[src/rtl/uart_pkg.sv]
// Shared definitions for the UART transmit/receive blocks: state encoding
// and the default bit timing derived from the board clock and baud rate.
package uart_pkg;

    typedef enum logic [1:0] {
        IDLE  = 2'd0,
        START = 2'd1,
        DATA  = 2'd2,
        STOP  = 2'd3
    } uart_tx_state_t;

    localparam int CLK_HZ       = 100_000_000;
    localparam int BAUD         = 115200;
    localparam int CLKS_PER_BIT = CLK_HZ / BAUD;

endpackage

[src/rtl/uart_bit_timer.sv]
// Bit-period counter in the system clock domain. Counts 0..CLKS_PER_BIT-1
// and holds at the terminal count, where tick_o marks the end of a bit.
// The load port lets a receiver start mid-bit (half-bit preload).
module uart_bit_timer #(
    parameter int CLKS_PER_BIT = 868
) (
    input  logic                              clk_i,
    input  logic                              rst_i,
    input  logic                              clr_i,
    input  logic                              load_i,
    input  logic [$clog2(CLKS_PER_BIT)-1:0]   load_val_i,
    output logic                              tick_o
);

    localparam int CNT_W = $clog2(CLKS_PER_BIT);

    logic [CNT_W-1:0] count;

    assign tick_o = (count == CNT_W'(CLKS_PER_BIT - 1));

    // Counter: clear wins over preload; stops at terminal instead of wrapping.
    always_ff @(posedge clk_i) begin
        if (rst_i || clr_i) begin
            count <= '0;
        end else if (load_i) begin
            count <= load_val_i;
        end else if (!tick_o) begin
            count <= count + CNT_W'(1);
        end
    end

endmodule

[src/rtl/uart_tx.sv]
// UART transmitter: accepts one word per valid/ready handshake and sends it
// as start bit, DATA_BITS payload bits LSB first, then STOP_BITS stop bits.
// tx_o is registered from the next-state decode so the line changes on the
// same edge as the state register.
module uart_tx
    import uart_pkg::*;
#(
    parameter int CLKS_PER_BIT = uart_pkg::CLKS_PER_BIT,
    parameter int DATA_BITS    = 8,
    parameter int STOP_BITS    = 1
) (
    input  logic                 clk_i,
    input  logic                 rst_i,
    input  logic [DATA_BITS-1:0] data_i,
    input  logic                 valid_i,
    output logic                 ready_o,
    output logic                 tx_o,
    output logic                 busy_o,
    output logic                 done_o
);

    localparam int IDX_W = $clog2(DATA_BITS + 1);

    if (CLKS_PER_BIT < 2) begin : g_bad_clks_per_bit
        $fatal(1, "uart_tx: CLKS_PER_BIT must be >= 2");
    end
    if (DATA_BITS < 5 || DATA_BITS > 9) begin : g_bad_data_bits
        $fatal(1, "uart_tx: DATA_BITS must be 5..9");
    end
    if (STOP_BITS != 1 && STOP_BITS != 2) begin : g_bad_stop_bits
        $fatal(1, "uart_tx: STOP_BITS must be 1 or 2");
    end

    uart_tx_state_t       state, state_next;
    logic [DATA_BITS-1:0] shift, shift_next;
    logic [IDX_W-1:0]     bit_idx, bit_idx_next;
    logic                 tx_next;
    logic                 done_next;
    logic                 bit_tick;
    logic                 timer_clr;

    // Every state change happens on a bit-end tick or on leaving IDLE, so
    // this clears the timer on each state entry and at each bit boundary.
    assign timer_clr = (state == IDLE) || bit_tick;

    uart_bit_timer #(
        .CLKS_PER_BIT(CLKS_PER_BIT)
    ) u_bit_timer (
        .clk_i      (clk_i),
        .rst_i      (rst_i),
        .clr_i      (timer_clr),
        .load_i     (1'b0),
        .load_val_i ('0),
        .tick_o     (bit_tick)
    );

    assign ready_o = (state == IDLE);
    assign busy_o  = !ready_o;

    // Next-state, shift register, bit index and line-level decode.
    always_comb begin
        state_next   = state;
        shift_next   = shift;
        bit_idx_next = bit_idx;
        done_next    = 1'b0;
        case (state)
            IDLE: begin
                if (valid_i) begin
                    state_next   = START;
                    shift_next   = data_i;
                    bit_idx_next = '0;
                end
            end
            START: begin
                if (bit_tick) begin
                    state_next   = DATA;
                    bit_idx_next = '0;
                end
            end
            DATA: begin
                if (bit_tick) begin
                    shift_next = shift >> 1;
                    if (bit_idx == IDX_W'(DATA_BITS - 1)) begin
                        state_next   = STOP;
                        bit_idx_next = '0;
                    end else begin
                        bit_idx_next = bit_idx + IDX_W'(1);
                    end
                end
            end
            STOP: begin
                if (bit_tick) begin
                    if (bit_idx == IDX_W'(STOP_BITS - 1)) begin
                        state_next   = IDLE;
                        bit_idx_next = '0;
                        done_next    = 1'b1;
                    end else begin
                        bit_idx_next = bit_idx + IDX_W'(1);
                    end
                end
            end
            default: begin
                state_next = IDLE;
            end
        endcase

        case (state_next)
            START:   tx_next = 1'b0;
            DATA:    tx_next = shift_next[0];
            default: tx_next = 1'b1;
        endcase
    end

    // Control state and registered outputs; reset abandons any frame.
    always_ff @(posedge clk_i) begin
        if (rst_i) begin
            state   <= IDLE;
            bit_idx <= '0;
            tx_o    <= 1'b1;
            done_o  <= 1'b0;
        end else begin
            state   <= state_next;
            bit_idx <= bit_idx_next;
            tx_o    <= tx_next;
            done_o  <= done_next;
        end
    end

    // Payload shift register; only meaningful while a frame is in flight.
    always_ff @(posedge clk_i) begin
        shift <= shift_next;
    end

endmodule

[config.mk]
export PLATFORM = asap7
export DESIGN_NAME = uart_tx
export DESIGN_NICKNAME = d
export VERILOG_FILES = /design/src/rtl/uart_pkg.sv /design/src/rtl/uart_bit_timer.sv /design/src/rtl/uart_tx.sv
export SDC_FILE = /design/constraint.sdc
export NUM_CORES = 1
export LEC_CHECK = 0
export BUFFER_PORTS_ARGS = -buffer_cell BUFx2_ASAP7_75t_R
export CAP_MARGIN = 10
export CORE_ASPECT_RATIO = 2
export CORE_MARGIN = 0.5
export CORE_UTILIZATION = 40
export CORNER = TC
export DETAILED_ROUTE_END_ITERATION = 8
export PLACE_DENSITY_LB_ADDON = 0.15
export SYNTH_ARGS = -nofsm -noshare
export SYNTH_HDL_FRONTEND = slang
export SYNTH_SLANG_ARGS = --single-unit
[constraint.sdc]
# times in ps, capacitances in fF
create_clock -name clk_i -period 370 [get_ports clk_i]
set_input_delay 74 -clock clk_i [delete_from_list [all_inputs] [get_ports clk_i]]
set_output_delay 74 -clock clk_i [all_outputs]
set_load 5 [all_outputs]
Yosys cells after proc, flatten, opt, wreduce, memory -nomap -nowiden
Cells that the tools add are included.
{"block": "word_totals", "inputBits": 11, "out_inout_bits": 4, "wordCells": 50, "reg_bits": 26}
{"block": "op_classes", "n_reduce_logical": 9, "muxes": 19, "n_eq_ne": 11, "bitwise": 2, "n_addsub": 2}
{"op": "$mux W4", "count": 6}
{"op": "$mux W8", "count": 2}
{"op": "$pmux W4 S4", "count": 1}
{"op": "$pmux W8 S2", "count": 1}
{"op": "$mux W2", "count": 6}
{"op": "$add A10 B1 Y10 const B", "count": 1}
{"op": "$eq A10 B10 Y1 const B", "count": 1}
{"op": "$ne A2 B2 Y1 const B", "count": 4}
{"op": "$pmux W2 S4", "count": 1}
{"op": "$eq A2 B2 Y1 const B", "count": 3}
{"op": "$add A4 B1 Y4 const B", "count": 1}
{"op": "$eq A2 B1 Y1 const B", "count": 2}
{"op": "$eq A4 B3 Y1 const B", "count": 1}
{"op": "$logic_not A4 Y1", "count": 1}
{"op": "$reduce_and A4 Y1", "count": 1}
{"op": "$reduce_and A3 Y1", "count": 1}
{"op": "$reduce_or A3 Y1", "count": 1}
{"op": "$logic_not A2 Y1", "count": 1}
{"op": "$logic_or A1 B1 Y1", "count": 2}
{"op": "$not A1 Y1", "count": 2}
{"op": "$pmux W1 S2", "count": 1}
{"op": "$reduce_bool A2 Y1", "count": 1}
{"op": "$logic_not A1 Y1", "count": 1}
{"op": "$mux W1", "count": 1}

Longest topological paths before layout
{"block": "depth", "ltp_word": 6, "ltp_mapped": 7, "mapped_depth_nobuf": 6}

Modules after synthesis
A second synthesis with hierarchy kept.
{"block": "hier_totals", "cells_unflattened": 152, "area_unflattened_um2": 19.902}
{"module": "uart_tx", "n_inst": 1, "cells_per_inst": 94, "area_each_um2": 11.970}
{"module": "uart_bit_timer", "n_inst": 1, "cells_per_inst": 58, "area_each_um2": 7.932}

Least setup slack after synthesis
No wires, ideal clock.
{"block": "synth_path", "kind": "register to register", "startpoint": "register u_bit_timer.count[0]", "endpoint": "register u_bit_timer.count[9]", "path_slack_ps": 93.6, "setup_time_ps": 20.3, "period_less_slack_ps": 276.4, "stages_incl_launch_ff": 7, "t_arrival_ps": 256.1, "cell_sequence": "DFFHQNx1 OR3x1 OR2x2 OR3x1 OR3x1 OAI21x1 AND3x1"}
{"block": "synth_via", "elab_chain_cells": 3}
{"element": "start: declaration", "line_no": "uart_bit_timer.sv:17", "rtl": "logic [CNT_W-1:0] count;"}
{"element": "start signal: assignment", "line_no": "uart_bit_timer.sv:26", "rtl": "count <= load_val_i;"}
{"element": "start signal: assignment", "line_no": "uart_bit_timer.sv:28", "rtl": "count <= count + CNT_W'(1);"}
{"element": "parallel branches: the longest is 3 deep, another holds $add A10 B1 Y10"}
Parallel ways; which one is timed is not known.
A chain may end at the register's enable or synchronous reset.

Final worst setup path
{"block": "layout_path", "startpoint": "register state[1]", "endpoint": "output port ready_o"}
{"block": "layout_via", "elab_chain_cells": 1}
{"element": "start: declaration", "line_no": "uart_tx.sv:34", "rtl": "uart_tx_state_t state, state_next;"}
{"element": "start signal: assignment", "line_no": "uart_tx.sv:122", "rtl": "state <= state_next;"}
{"element": "$logic_not A2 Y1", "line_no": "uart_tx.sv:57", "rtl": "assign ready_o = (state == IDLE);"}
{"element": "end: declaration", "line_no": "uart_tx.sv:16", "rtl": "output logic ready_o,"}
Every way passes these cells.

==> flow_summary.ini <==
[run_status]
outcome = finished clean

[synthesis]
yosysSeqAreaShare_pct = 40.9
syn_avg_cell_area_um2 = 0.122
synth-xor-area-share_pct = 1.81
synthSimpleGateAreaFrac_pct = 30.9
yosysWarnings = 1
yosysUniqueCellTypes = 27
ys.flop_type = DFFHQNx1
synthCells = 152
synth_top_area_cell = DFFHQNx1
synth-adder-area-share_pct = 0
async_reset_ff_share_pct = 0
synth_nets = 163
synth_compound_area_share_pct = 17.6
netlist_top_cells_count = 26 x DFFHQNx1, 24 x INVx1, 12 x AO21x1
ys_top_cells_by_area = DFFHQNx1 41%, AO21x1 5.7%, INVx1 5.7%
synth_area_um2 = 18.5
ys_ff_latch = 26
synth_comb_area_leader = simple AND/OR/NAND/NOR gates
yosysTopAreaCellShare_pct = 40.9
yosysMostFrequentCell = DFFHQNx1

[clocking]
cts-resized-gates = 0
cts_tree = done
cts_max_path_buffers = 2
clk_latency_ps = 51
clkTransAtPathRegs_ps = 42
cts_root_buffer = BUFx2
cts.sinks = 26
cts_hold_buf = 0
numCtsBuffers = 3
cts-htree-levels = 1
postCtsSetupBuffers = 0

[detailed_routing]
drt_first_pass_iters = 2
via_per_inst = 5.35
totalWireLength_um = 310
drt_iter0_drc = 20
remaining_drc_errors = 0
vias = 1252
wl_per_cell_um = 1.32
final_antenna_net_count = 0

[timing]
layout_setup_ws_ps = 73.0
final_hold_viol_count = 0
setup_viol = 0
timing.final.crit_share_pct = 80.3
worst_hold_slack_ps = 38.7
max_slew_margin_pct = 76.0
finalSetupTns_ps = 0
slew_violations = 0
rsz0062_at_grt = no
fin_worst_skew_ps = 5.31
finalCriticalPeriod_ps = 297
max_freq_mhz = 3370
worst_slew_pin_slew_ps = 76.7

[power_and_ir_drop]
p_per_area_nw_per_um2 = 6950
ir_drop_uv = 2300
p_leak_uw = 0.0170

[place]
port_buffers = 14
dp_cells = 230
dp.final_hpwl_um = 243
place_ws_ps = 80.8
routabilityCongestion = 0.494

[min_path]
min-delay-path-class = input port to register
holdPathEnd = shift[7]
hold_start = data_i[7]
whs_path_depth = 3

[cells_and_area]
fill_cells = 243
postLayoutCoreUtil_pct = 47.9
area_growth_syn_to_layout_pct = 16.1
fin_nets = 176
n_antenna_cell = 0
final_cells = 234
drive_gt1_share_pct = 23.2

[die]
core_um2 = 44.9
die_width_um = 5.81
start_util_pct = 41.2
rows = 35
dieArea_um2 = 61.7
io-pin-count = 15
fp.dieH_um = 10.6

[global_routing]
gr-usage-all-layers_pct = 6.60
grt_max_degree = 15
grt_pass1_vias = 1229
grt_first_pass_wirelength_um = 525
grt_overflow = 0

[job]
cap_violations = 0

[worst_setup_path]
critical_path_required_ps = 296
worstSetupStartpointType = register
reg2reg_to = u_bit_timer.count[9]
cp.arrival_ps = 223
reg2reg_slack_ps = 78
ff2ff_path_depth = 6
crit-reg2reg-launch = u_bit_timer.count[0]
crit_path_end_kind = output pin
critPathKind = register to output pin
cp_max_fo = 11
per-stage QoR:
stage               instance area (um2)  total power, uW
floorplan                          18.5              111
global placement                   21.2              115
detailed placement                 21.2              115
CTS                                21.5              151
global route                       21.5              154
finish                             21.5              149
critical path: stages (launching register included):
cell and delay [ps]:
DFFHQNx1 62, BUFx3 33, NAND2x2 22, INVx2 20, BUFx2 33
layout make-up:
cell class                 instances  area [um2]  share of cell area (%)
multi-input combinational         94        9.32                    43.4
sequential                        26        7.58                    35.3
clock buffer                       4       0.335                    1.56
inverter                          25        1.11                    5.16
tap                               70        2.04                    9.50
timing repair buffer              15        1.11                    5.16
worst max path at each step:
stage / startpoint / end / slack (ps) / depth (start not counted)
global route: state[1] / ready_o / 64 / 4
detailed placement: u_bit_timer.count[0] / u_bit_timer.count[9] / 81 / 6
global placement: u_bit_timer.count[0] / u_bit_timer.count[9] / 87 / 6
finish: state[1] / ready_o / 73 / 4
CTS: state[1] / ready_o / 72 / 4
floorplan: u_bit_timer.count[0] / u_bit_timer.count[9] / 94 / 6
cells by family after synthesis:
group / Yosys count
xor gates and xnor gates: 2
DFF: 26
buffers and inverters: 32
and+or+nand+nor: 62
AOI/OAI and AO/OA: 30
placed cells by master, fill, tap and decap left out, drive strengths merged:
cell type and n:
AND2 6, AND3 11, AND4 5, AND5 1
AO21 13, AO221 1, AO32 7, AOI21 3
BUF 19, DFFHQN 26, INV 25, NAND2 11
NOR2 8, OA21 1, OA211 1, OA31 1
OAI21 3, OR2 5, OR3 8, OR4 5
OR5 2, XNOR2 1, XOR2 1
power by group:
| part | leakage, uW | total [uW] | internal [uW] | switching, uW |
|---|---|---|---|---|
| logic | 0.0109 | 20.3 | 9.53 | 10.7 |
| registers | 0.00579 | 91.0 | 88.6 | 2.38 |
| clock network | 0.000341 | 38.1 | 13.3 | 24.8 |
| total | 0.0170 | 149 | 112 | 37.9 |
sequential cells by signal (all words and copies together) (netlist names):
signal             count
state                  2
bit_idx                4
tx_o                   1
u_bit_timer.count     10
shift                  8
done_o                 1
metal layers:
metal,routed length (um),share of wire [%],GRT usage [%]
M6,0,0,0
M7,0,0,0
M4,13,4.2,1.23
M5,6,1.9,2.39
M2,107,35,12.4
M3,181,58,15.5
Note: power is estimated with default switching activity, not from simulation.
